--- config.mk ---
export PLATFORM = asap7
export DESIGN_NAME = mem_port_arbiter
export DESIGN_NICKNAME = d
export VERILOG_FILES = /design/src/rtl/mem_port_arbiter.sv
export SDC_FILE = /design/constraint.sdc
export NUM_CORES = 1
export LEC_CHECK = 0
export ABC_AREA = 1
export BUFFER_PORTS_ARGS = -buffer_cell BUFx2_ASAP7_75t_R
export CAP_MARGIN = 20
export CORE_MARGIN = 1.2
export CORE_UTILIZATION = 38
export CORNER = BC
export DETAILED_ROUTE_END_ITERATION = 7
export GPL_TIMING_DRIVEN = 0
export PLACE_DENSITY = 0.95
export SLEW_MARGIN = 20
export SYNTH_ARGS = -nofsm -noshare
export SYNTH_HDL_FRONTEND = slang
export SYNTH_SLANG_ARGS = --single-unit
--- constraint.sdc ---
# times in ps, capacitances in fF
create_clock -name clk -period 390 [get_ports clk]
set_input_delay 39 -clock clk [delete_from_list [all_inputs] [get_ports clk]]
set_output_delay 39 -clock clk [all_outputs]
set_load 5 [all_outputs]
--- src/rtl/mem_port_arbiter.sv ---
// Arbitrates one single-port memory between the fetch and load/store paths.
// Data has priority; a bounded data streak guarantees fetch forward progress.
module mem_port_arbiter #(
  parameter int ADDR_W       = 32,
  parameter int DATA_W       = 32,
  parameter int READ_LAT     = 1,
  parameter int STARVE_LIMIT = 4
) (
  input  logic              clk,
  input  logic              reset,
  input  logic              if_req,
  input  logic [ADDR_W-1:0] if_addr,
  output logic              if_gnt,
  output logic [DATA_W-1:0] if_rdata,
  output logic              if_valid,
  input  logic              d_req,
  input  logic              d_we,
  input  logic [ADDR_W-1:0] d_addr,
  input  logic [DATA_W-1:0] d_wdata,
  output logic              d_gnt,
  output logic [DATA_W-1:0] d_rdata,
  output logic              d_valid,
  output logic              mem_en,
  output logic              mem_we,
  output logic [ADDR_W-1:0] mem_addr,
  output logic [DATA_W-1:0] mem_wdata,
  input  logic [DATA_W-1:0] mem_rdata,
  output logic              busy
);

  typedef enum logic {
    IDLE = 1'b0,
    WAIT = 1'b1
  } state_t;

  localparam logic [2:0] LAT   = 3'(READ_LAT);
  localparam logic [3:0] LIMIT = 4'(STARVE_LIMIT);

  state_t     state_q, state_d;
  logic [2:0] cnt_q, cnt_d;
  logic [3:0] streak_q, streak_d;
  logic       owner_q, owner_d;  // 1 = data port owns the outstanding read

  logic returning;
  logic eligible;
  logic rd_grant;

  // Read data lands when the counter reaches 1; that cycle may also issue.
  assign returning = (state_q == WAIT) && (cnt_q == 3'd1);
  assign eligible  = !reset && ((state_q == IDLE) || returning);
  assign rd_grant  = if_gnt || (d_gnt && !d_we);
  assign busy      = (state_q == WAIT);

  always_comb begin
    // NOTE: every output gets a default first so no path can infer a latch.
    if_gnt    = 1'b0;
    d_gnt     = 1'b0;
    if_valid  = 1'b0;
    d_valid   = 1'b0;
    if_rdata  = '0;
    d_rdata   = '0;
    mem_en    = 1'b0;
    mem_we    = 1'b0;
    mem_addr  = '0;
    mem_wdata = '0;

    if (eligible) begin
      if (if_req && d_req) begin
        d_gnt  = (streak_q < LIMIT);
        if_gnt = !(streak_q < LIMIT);
      end else begin
        d_gnt  = d_req;
        if_gnt = if_req;
      end
    end

    if (d_gnt) begin
      mem_en    = 1'b1;
      mem_we    = d_we;
      mem_addr  = d_addr;
      mem_wdata = d_wdata;
    end else if (if_gnt) begin
      mem_en   = 1'b1;
      mem_addr = if_addr;
    end

    if (returning) begin
      if (owner_q) begin
        d_valid = 1'b1;
        d_rdata = mem_rdata;
      end else begin
        if_valid = 1'b1;
        if_rdata = mem_rdata;
      end
    end
  end

  always_comb begin
    state_d  = state_q;
    cnt_d    = cnt_q;
    owner_d  = owner_q;
    streak_d = streak_q;

    if (rd_grant) begin
      state_d = WAIT;
      cnt_d   = LAT;
      owner_d = d_gnt;
    end else if ((state_q == WAIT) && (cnt_q > 3'd1)) begin
      cnt_d = cnt_q - 3'd1;
    end else begin
      state_d = IDLE;
      cnt_d   = 3'd0;
    end

    // The streak only counts data wins that actually held a fetch off.
    if (!if_req || if_gnt) begin
      streak_d = 4'd0;
    end else if (d_gnt && (streak_q < LIMIT)) begin
      streak_d = streak_q + 4'd1;
    end
  end

  // NOTE: sequential state uses non-blocking assignments only.
  always_ff @(posedge clk or posedge reset) begin
    if (reset) begin
      state_q  <= IDLE;
      cnt_q    <= 3'd0;
      streak_q <= 4'd0;
      owner_q  <= 1'b0;
    end else begin
      state_q  <= state_d;
      cnt_q    <= cnt_d;
      streak_q <= streak_d;
      owner_q  <= owner_d;
    end
  end

endmodule

# Yosys cells after proc, flatten, opt, wreduce, memory -nomap -nowiden

Index checks and enable logic that the tools add are counted.

Input port bits: 133
Register bits after elaboration: 9

Reduce and logical (&&, ||, !) cells: 14
$add $sub $neg: 2
Bitwise gates (word level): 1
Magnitude comparators: 2
Equality and inequality tests: 2
Multiplexer cells: 24

Operators by type and width:

| cell                                                           | count |
|---|---|
| 2-to-1 mux 32 bit                                              | 7 |
| 2-to-1 mux 1 bit                                               | 13 |
| 2-to-1 mux 4 bit                                               | 2 |
| logical AND 1 bit                                              | 6 |
| 2-to-1 mux 3 bit                                               | 2 |
| adder 4 x 1 -> 4 bit (second input constant)                   | 1 |
| zero test 1 bit                                                | 4 |
| less-than comparator 4 x 3 -> 1 bit (second input constant)    | 1 |
| equality test 3 x 1 -> 1 bit (second input constant)           | 1 |
| greater-than comparator 3 x 1 -> 1 bit (second input constant) | 1 |
| logical OR 1 bit                                               | 3 |
| subtractor 3 x 1 -> 3 bit (second input constant)              | 1 |
| inequality test 2 bit (second input constant)                  | 1 |
| nonzero test 2 bit                                             | 1 |
| NOT 1 bit                                                      | 1 |

# Longest topological paths before layout

Gate-level depths: netlist (run 1).

Depth in word-level cells: 8
Mapped depth: 7
Mapped depth without buffers: 7

# Worst setup path before layout (run 1)

OpenSTA, ideal clock, no wires.

Kind: register to output
Start: reg state_q, in the netlist busy
End: out mem_addr[10]
Path slack: 167.5 ps
Buffers on the path: 1
Stages on the path, launching flop included: 6
Data arrival time: 183.5 ps
Path through: DFFASRHQNx1 > INVx2 > AOI21x1 > NAND2x2 > BUFx3 > OAI22x1

Cells in the longest elaborated chain, start to end: 6
Elaborated cells between the ends (all ways): 8

Ends and longest elaborated chain:

| what                                                  | RTL line | source |
|---|---|---|
| from (decl)                                           | 39       | `state_t state_q, state_d;` |
| from (signal assigned)                                | 131      | `state_q <= state_d;` |
| logical AND 1 bit / NOT 1 bit (equally long branches) | 49, 50   |  |
| logical OR 1 bit (*)                                  | 50       | `assign eligible = !reset && ((state_q == IDLE) \|\| returning);` |
| logical AND 1 bit (*)                                 | 50       |  |
| 2-to-1 mux 1 bit                                      | 67       | `if (eligible) begin` |
| 2-to-1 mux 32 bit                                     | 82       | `end else if (if_gnt) begin` |
| 2-to-1 mux 32 bit (*)                                 | 77       | `if (d_gnt) begin` |
| to (decl)                                             | 25       | `output logic [ADDR_W-1:0] mem_addr,` |

Every way passes the cells marked *; elsewhere a longest branch is shown, timed or not.

# Worst setup path after layout (run 1)

Start: reg cnt_q[1]
End: out mem_addr[29]

Cells in the longest elaborated chain, start to end: 7
Elaborated cells between the ends (all ways): 8

Ends and longest elaborated chain:

| what                             | RTL line | source |
|---|---|---|
| from (decl)                      | 40       | `logic [2:0] cnt_q, cnt_d;` |
| from (signal assigned)           | 132      | `cnt_q <= cnt_d;` |
| equality test 3 x 1 -> 1 bit (*) | 49       | `assign returning = (state_q == WAIT) && (cnt_q == 3'd1);` |
| logical AND 1 bit (*)            | 49       |  |
| logical OR 1 bit (*)             | 50       |  |
| logical AND 1 bit (*)            | 50       |  |
| 2-to-1 mux 1 bit                 | 67       |  |
| 2-to-1 mux 32 bit                | 82       |  |
| 2-to-1 mux 32 bit (*)            | 77       |  |

Marked as above.

==> results of run 1 <==
## synthesized netlist by cell type, drive strengths merged
master / count / share of area (%)
AND2: 3 / 0.98
DFFASRHQN: 9 / 13
NAND3: 1 / 0.60
AOI211: 1 / 0.65
NOR2: 68 / 22
NAND2: 8 / 3.0
OR3: 1 / 0.33
AOI21: 5 / 2.2
INV: 111 / 18
OAI21: 5 / 2.2
XNOR2: 1 / 0.60
OAI22: 33 / 18
BUF: 22 / 6.4
OA21: 1 / 0.38
OR4: 2 / 0.76
AND3: 33 / 11
TIEHI: 1 / 0.16
## stage by stage
step | utilization (%) | setup WS [ps] | hold slack (ps) | power (W) | instances
2_1_floorplan | - | 168 | 33.1 | 0.000125 | 313
3_3_place_gp | 71.9 | 140 | 39.4 | 0.000178 | 640
5_1_grt | 72.5 | 98.2 | 15.3 | 0.000228 | 644
6_report | 72.5 | 107 | 15.9 | 0.000221 | 644
3_5_place_dp | 71.9 | 138 | 40.4 | 0.000180 | 640
4_1_cts | 72.5 | 108 | 15.6 | 0.000221 | 644
## cells in the final DEF (no fill, tap or decap)
cell type,synthesis,layout
OR3x1,1,1
AND3x1,33,33
NAND2x1,6,6
XNOR2x2,1,1
OAI22x1,33,33
INVx1,109,109
NAND2x2,2,2
INVx2,2,2
NOR2x1,68,68
BUFx12,0,1
DFFASRHQNx1,9,9
TIEHIx1,1,9
OA21x2,1,1
AOI211x1,1,1
AND2x2,3,3
AOI21x1,5,5
BUFx3,8,8
BUFx2,14,284
NAND3x1,1,1
OAI21x1,5,5
OR4x1,2,2
## layout make-up
cell class / count / area, um^2 / area share (%)
sequential: 9 / 3.41 / 6.98
inverter: 111 / 4.88 / 10.0
clock buffer: 4 / 0.452 / 0.925
buffer: 22 / 1.72 / 3.52
multi-input combinational: 162 / 16.8 / 34.3
tie: 9 / 0.394 / 0.806
tap: 60 / 1.75 / 3.58
timing repair buffer: 267 / 19.5 / 39.8
## final timing paths
path	depth (start not counted)	slack, ps	start	end
worst max-delay path	6	107	cnt_q[1]	mem_addr[29]
worst min-delay path	2	16	d_we	owner_q
worst max register to register	5	196	cnt_q[1]	owner_q
worst min register to register	1	41	streak_q[2]	streak_q[2]
max in group asynchronous	2	354	reset	cnt_q[1]
min in group asynchronous	2	23	reset	streak_q[1]
## sequential cells by signal, summed over array words and instances, names as in the netlist
signal,cells
busy,1
cnt_q,3
owner_q,1
streak_q,4
## logic make-up after synthesis
kind of cell              synth area share (%)
buffers and inverters                     24.6
DFF                                       12.7
xor gates and xnor gates                 0.598
and+or+nand+nor                           38.6
other                                    0.163
AOI/OAI and AO/OA                         23.3
## critical path, cell delays in order (launching register included)
cell and delay [ps]:
DFFASRHQNx1 56, NAND3x1 23, AOI21x1 31, NAND2x2 33
BUFx3 30, OAI22x1 13, BUFx2 22
## per-layer routing
metal,wire [um],global-route usage (%)
M2,301,19.3
M3,463,21.3
M4,242,8.86
M5,118,5.88
M6,0,0.0565
M7,3,0.258
## power by group
group / total (W) / internal (W) / leakage [nW] / switching, W
Sequential: 0.0000363 / 0.0000306 / 0.947 / 0.00000570
Combinational: 0.000144 / 0.0000589 / 25.4 / 0.0000852
Clock: 0.0000409 / 0.0000275 / 0.359 / 0.0000134
Total: 0.000221 / 0.000117 / 26.8 / 0.000104
==> reports/qor.yml, run 1 <==
floorplanning:
  die_area_um2: 117
  rows: 30
  ios: 268
  die_x_um: 10.8
  die_h_um: 10.8
  initial_core_util_pct: 39.8
  coreArea_um2: 67.4
finish:
  stdcell_area_um2: 48.9
  fill_cells: 364
  n_antenna_cell: 0
  layout.nets: 718
  drive_gt1_share_pct: 51.7
  syn_to_final_growth_pct: 82.0
timing:
  maxSlewHeadroom_pct: 75.6
  fin_tns_setup_ps: 0
  rsz0062_at_grt: "false"
  max_slew.worst_pin.slew_ps: 78.0
  setup_viol: 0
  hold_violations: 0
  period_share_pct: 72.6
  layout_min_cycle_time_ps: 283
  final.setup_skew_ps: 1.53
  fmax_mhz: 3530
  report.final.slew_viol_count: 0
synthesis:
  syn_inst: 305
  ys_seq_area_share_pct: 12.7
  yosysWarnings: 1
  syn_area_um2: 26.8
  synth-seq-cells: 9
  ys_types: 20
  synth.avg_cell_area_um2: 0.0880
place:
  dpl-instance-area_um2: 48.4
  post-dp-hpwl_um: 1040
  place_congestion: 0.605
  portBuffers: 267
clock_network:
  cts_root_buffer: "BUFx2"
  cts_made_buffers: 3
  path_clk_slew_ps: 14
  clk_latency_ps: 29
  cts.path.max_buffers: 2
  cts_sinks: 9
  hold_buffers: 0
  cts_setup_buffers: 0
  h-tree-depth: 1
  cts_tree: "done"
  cts-resized-gates: 0
drt:
  num_vias: 3612
  firstDrtPassIters: 3
  ant_nets: 0
  drc_errors: 0
  wl_per_cell_um: 1.75
  routed_wl_um: 1130
  vias_per_cell: 5.61
  drt_iter0_markers: 36
hold_path:
  hold_class: "input pin to flip-flop"
critical_path:
  cp_max_fo: 10
  crit_type: "flip-flop to output port"
  critPathRequiredTime_ps: 351
  worstSetupStartpointType: "flip-flop"
  end_kind: "output port"
  arrival_ps: 244
grt:
  grtUsageTotal_pct: 11.3
  grt_max_degree: 11
  grt_pass1_vias: 3662
  grt_overflow_total: 0
  grt_first_pass_wirelength_um: 1680
outcome:
  status: "completed"
power:
  power-per-cell-area_nw_per_um2: 4530
  leakage_nw: 26.8
  peakVddDrop_mv: 1.51
flow_run:
  maxCapViolCount: 0
No activity file was read; power rests on OpenSTA's default activity.
==> inputs of run 2 (changes only) <==
Settings changed: CORE_UTILIZATION 38 to 35, PLACE_DENSITY 0.95 to 0.91.
Clock period 390 ps to 290 ps, I/O delays scaled along.
==> run 2 against run 1 <==
Cell area grew 0.12%. Sequential power grew 33%. Non-clock buffer count is the same. Critical path type unchanged. Critical endpoint is now mem_addr[4].
==> reports/qor.yml, run 2 (same netlist as run 1, synthesis figures left out) <==
power:
  leakage_nw: 26.8
  peakVddDrop_mv: 2.36
  power-per-cell-area_nw_per_um2: 6060
floorplanning:
  coreArea_um2: 72.8
  die_area_um2: 124
  die_x_um: 11.2
  initial_core_util_pct: 36.9
  die_h_um: 11.2
  rows: 31
  ios: 268
place:
  post-dp-hpwl_um: 1030
  portBuffers: 267
  dp_worst_setup_slack_ps: 51.2
  place_congestion: 0.585
drt:
  num_vias: 3526
  wl_per_cell_um: 1.71
  drt_iter0_markers: 56
  routed_wl_um: 1110
  drc_errors: 0
  firstDrtPassIters: 2
  vias_per_cell: 5.46
  ant_nets: 0
clock_network:
  h-tree-depth: 1
  cts-resized-gates: 0
  cts_root_buffer: "BUFx2"
  cts.path.max_buffers: 2
  hold_buffers: 0
  cts_made_buffers: 3
  cts_tree: "done"
  cts_setup_buffers: 0
  cts_sinks: 9
  clk_latency_ps: 30
  path_clk_slew_ps: 15
critical_path:
  worstSetupStartpointType: "flip-flop"
  path_cells: "NAND2x1 -> OA21x2 -> BUFx3 -> NOR2x1 -> NAND2x2 -> BUFx3 -> OAI22x1 -> BUFx2"
  slowest_stage: "DFFASRHQNx1"
  r2r_end: "owner_q"
  r2r_start: "streak_q[3]"
  end_kind: "output port"
  path_delay_family: "buffers and inverters"
  cp_max_fo: 10
  rrSetupSlack_ps: 96
  crit_end: "mem_addr[4]"
  cp_common_cell: "BUFx3"
  worst-path-stages: 8
  startpoint: "streak_q[3]"
  crit_type: "flip-flop to output port"
  critPathRequiredTime_ps: 261
  critPathMaxStageDelay_ps: 46
  arrival_ps: 244
  rr_worst_depth: 7
  worst-path-buf-inv: 3
finish:
  final_common_cell: "BUFx2"
  fill_cells: 396
  seq_area_um2: 3.41
  syn_to_final_growth_pct: 82.2
  largest_reg_flops: 4
  top_regs: "streak_q: 4 flops, cnt_q: 3 flops"
  n_antenna_cell: 0
  drive_gt1_share_pct: 51.7
  final_cell_mix: "BUFx2, INVx1, NOR2x1"
  top_register: "streak_q"
  multi_input_area_um2: 16.8
  layout.nets: 718
timing:
  max_slew.worst_pin.slew_ps: 76.7
  fin_tns_setup_ps: 0
  fin_hold_ws_ps: 5.24
  period_share_pct: 94.1
  hold_violations: 0
  final.setup_skew_ps: 2.09
  layout_min_cycle_time_ps: 273
  report.final.slew_viol_count: 0
  fmax_mhz: 3660
  maxSlewHeadroom_pct: 76.0
  rsz0062_at_grt: "false"
  worst_slack_ps: 17.1
  setup_viol: 0
grt:
  grt_overflow_total: 0
  grt_max_degree: 11
  grt_pass1_vias: 3580
  grt_first_pass_wirelength_um: 1690
  grtUsageTotal_pct: 10.4
outcome:
  status: "completed"
flow_run:
  maxCapViolCount: 0
hold_path:
  hold_class: "input pin to flip-flop"
==> run 2: cell counts in the layout (fill, tap and decap cells not counted) <==
No cell type changed its count.
==> run 2: stage by stage <==
step                      cells  utilization [%]  cell area [um^2]  total power (W)
after global routing        646             67.2              48.9         0.000306
after CTS                   646             67.2              48.9         0.000297
after detailed placement    642             66.6              48.5         0.000242
after global placement      642             66.6              48.5         0.000240
after floorplan             313                -              27.2         0.000169
final                       646             67.2              48.9         0.000296
==> run 2: worst register-to-register path, delay by kind of cell (launching register included) <==
family | cells | stage delay [ps]
AO/OA/AOI/OAI | 2 | 30
flip-flops | 1 | 46
AND/OR/NAND/NOR | 3 | 65
buffers and inverters | 2 | 48
==> run 2: worst min-delay path by stage <==
stage	from	cells after the start	end	slack, ps
finish	d_we	2	owner_q	5
global route	d_we	2	owner_q	5
CTS	d_we	2	owner_q	5
detailed placement	d_we	2	owner_q	38
global placement	d_we	2	owner_q	38
floorplan	d_we	1	owner_q	23
==> run 2: where the power goes <==
| group | total, W | leakage, nW | internal, W | switching, W |
|---|---|---|---|---|
| clock network | 0.0000550 | 0.359 | 0.0000369 | 0.0000181 |
| logic | 0.000193 | 25.4 | 0.0000792 | 0.000114 |
| registers | 0.0000484 | 0.947 | 0.0000411 | 0.00000731 |
| total | 0.000296 | 26.8 | 0.000157 | 0.000139 |
==> run 2: area by class of cell <==
| cell class | count | area share [%] |
|---|---|---|
| multi-input cells | 162 | 34.3 |
| inverters | 111 | 9.99 |
| well taps | 62 | 3.70 |
| clock buffers | 4 | 0.924 |
| repair buffers | 267 | 39.8 |
| tie cells | 9 | 0.805 |
| plain buffers | 22 | 3.52 |
| flip-flops and latches | 9 | 6.97 |
==> run 2: routing by layer <==
metal	vias to the layer above	wire, um	track usage [%]	share of wire (%)
M2	1617	328	18.1	30
M6	0	0	0	0
M7	-	0	0	0
M4	114	223	8.71	20
M3	348	451	19.2	41
M5	0	104	5.28	9.4
M1	1447	-	-	-
==> inputs of run 3 (changes only) <==
==> constraint.sdc (replaced) <==
# times in ps, capacitances in fF
create_clock -name clk -period 290 [get_ports clk]
set_input_delay 0 -clock clk [delete_from_list [all_inputs] [get_ports clk]]
set_output_delay 0 -clock clk [all_outputs]
set_load 5 [all_outputs]
==> run 3 against run 2 <==
First-iteration DRC count rose by 3.6%. Critical endpoint unchanged. Final cell count increased by 1.1%. Non-clock buffer count is 7 higher. Critical path type unchanged. Die area did not move. Critical path depth stayed put. Power increased by 1.1%. Worst setup slack improved by 29 ps.
==> reports/qor.yml, run 3 (same netlist as run 1, synthesis figures left out) <==
floorplanning:
  die_h_um: 11.2
  die_x_um: 11.2
  coreArea_um2: 72.8
  die_area_um2: 124
  ios: 268
  rows: 31
  initial_core_util_pct: 36.9
critical_path:
  arrival_ps: 244
  r2r_start: "streak_q[3]"
  worstSetupStartpointType: "flip-flop"
  rr_worst_depth: 8
  cp_max_fo: 10
  critPathRequiredTime_ps: 290
  end_kind: "output port"
  rrSetupSlack_ps: 84
  crit_type: "flip-flop to output port"
  r2r_end: "owner_q"
finish:
  top_register: "streak_q"
  n_antenna_cell: 0
  fill_cells: 397
  final_cell_mix: "BUFx2, INVx1, NOR2x1"
  final_common_cell: "BUFx2"
  multi_input_area_um2: 16.8
  largest_reg_flops: 4
  top_regs: "streak_q: 4 flops, cnt_q: 3 flops"
  layout.nets: 725
  syn_to_final_growth_pct: 84.1
  drive_gt1_share_pct: 52.3
  seq_area_um2: 3.41
grt:
  grt_overflow_total: 0
  grtUsageTotal_pct: 10.4
  grt_first_pass_wirelength_um: 1700
  grt_max_degree: 11
  grt_pass1_vias: 3616
clock_network:
  cts_sinks: 9
  cts_made_buffers: 3
  path_clk_slew_ps: 15
  clk_latency_ps: 30
  cts.path.max_buffers: 2
  cts-resized-gates: 0
  cts_tree: "done"
  cts_root_buffer: "BUFx2"
  h-tree-depth: 1
drt:
  routed_wl_um: 1110
  wl_per_cell_um: 1.70
  drc_errors: 0
  drt_iter0_markers: 58
  num_vias: 3548
  ant_nets: 0
  vias_per_cell: 5.43
  firstDrtPassIters: 2
power:
  peakVddDrop_mv: 2.38
  power-per-cell-area_nw_per_um2: 6060
  leakage_nw: 27.1
timing:
  layout_min_cycle_time_ps: 244
  setup_viol: 0
  report.final.slew_viol_count: 0
  rsz0062_at_grt: "false"
  worst_slack_ps: 46.4
  period_share_pct: 84.0
  final.setup_skew_ps: 2.14
  max_slew.worst_pin.slew_ps: 76.8
  maxSlewHeadroom_pct: 76.0
  hold_violations: 0
  fmax_mhz: 4110
  fin_tns_setup_ps: 0
place:
  dp_worst_setup_slack_ps: 80.2
  post-dp-hpwl_um: 1030
  place_congestion: 0.585
  portBuffers: 267
hold_path:
  hold_class: "input pin to flip-flop"
  min_from: "if_req"
  holdPathEnd: "streak_q[0]"
  hold_depth: 4
outcome:
  status: "completed"
flow_run:
  maxCapViolCount: 0
==> run 3: changes by cell type in the layout (fill, tap and decap cells not counted) <==
cell / before / now
BUFx2: 284 / 291
==> run 3: per-stage QoR <==
step                      hold slack [ps]  power, W  cells  instance area, um^2  util, %
after CTS                            3.04  0.000300    653                 49.4     67.9
after global placement               9.18  0.000240    642                 48.5     66.6
after global routing                 3.32  0.000310    653                 49.4     67.9
final                                3.12  0.000300    653                 49.4     67.9
after detailed placement             9.30  0.000242    642                 48.5     66.6
after floorplan                     -5.89  0.000169    313                 27.2        -
==> run 3: worst max-delay path by stage <==
stage                 from      endpoint  slack (ps)  cells past startpoint
6_report       streak_q[2]   mem_addr[4]          46                      8
5_1_grt           cnt_q[1]  mem_addr[25]          38                      6
4_1_cts        streak_q[3]   mem_addr[4]          47                      8
3_5_place_dp   streak_q[3]   mem_addr[4]          80                      8
3_3_place_gp   streak_q[3]   mem_addr[4]          82                      8
2_1_floorplan         busy       owner_q         107                      5
==> run 3: report_power, final <==
group | switching [W] | internal, W
registers | 0.00000733 | 0.0000411
clock network | 0.0000182 | 0.0000369
logic | 0.000114 | 0.0000815
==> run 3: critical path, stage by stage (launching register included) <==
cell and delay (ps):
DFFASRHQNx1 48, NAND2x1 11, OA21x2 17, BUFx3 17
NOR2x1 24, NAND2x2 27, BUFx3 31, OAI22x1 13
BUFx2 22
==> run 3: repair_timing <==
action                    4_1_cts  5_1_grt
hold endpoints to repair       16        0
setup buffers                   0        0
hold buffers                    7        0
==> run 3: layout make-up <==
cell class / instances / share of cell area [%]
plain buffers: 22 / 3.48
clock buffers: 4 / 0.914
inverters: 111 / 9.88
multi-input cells: 162 / 34.0
flip-flops and latches: 9 / 6.90
well taps: 62 / 3.66
tie cells: 9 / 0.796
repair buffers: 274 / 40.4
==> run 3: routing by layer <==
layer  global-route usage, %  up-vias  wire length, um
M7                         0        -                0
M6                         0        0                0
M5                      5.28        0              103
M4                      8.54      114              215
M3                      19.2      341              453
M2                      18.5     1632              340
M1                         -     1461                -
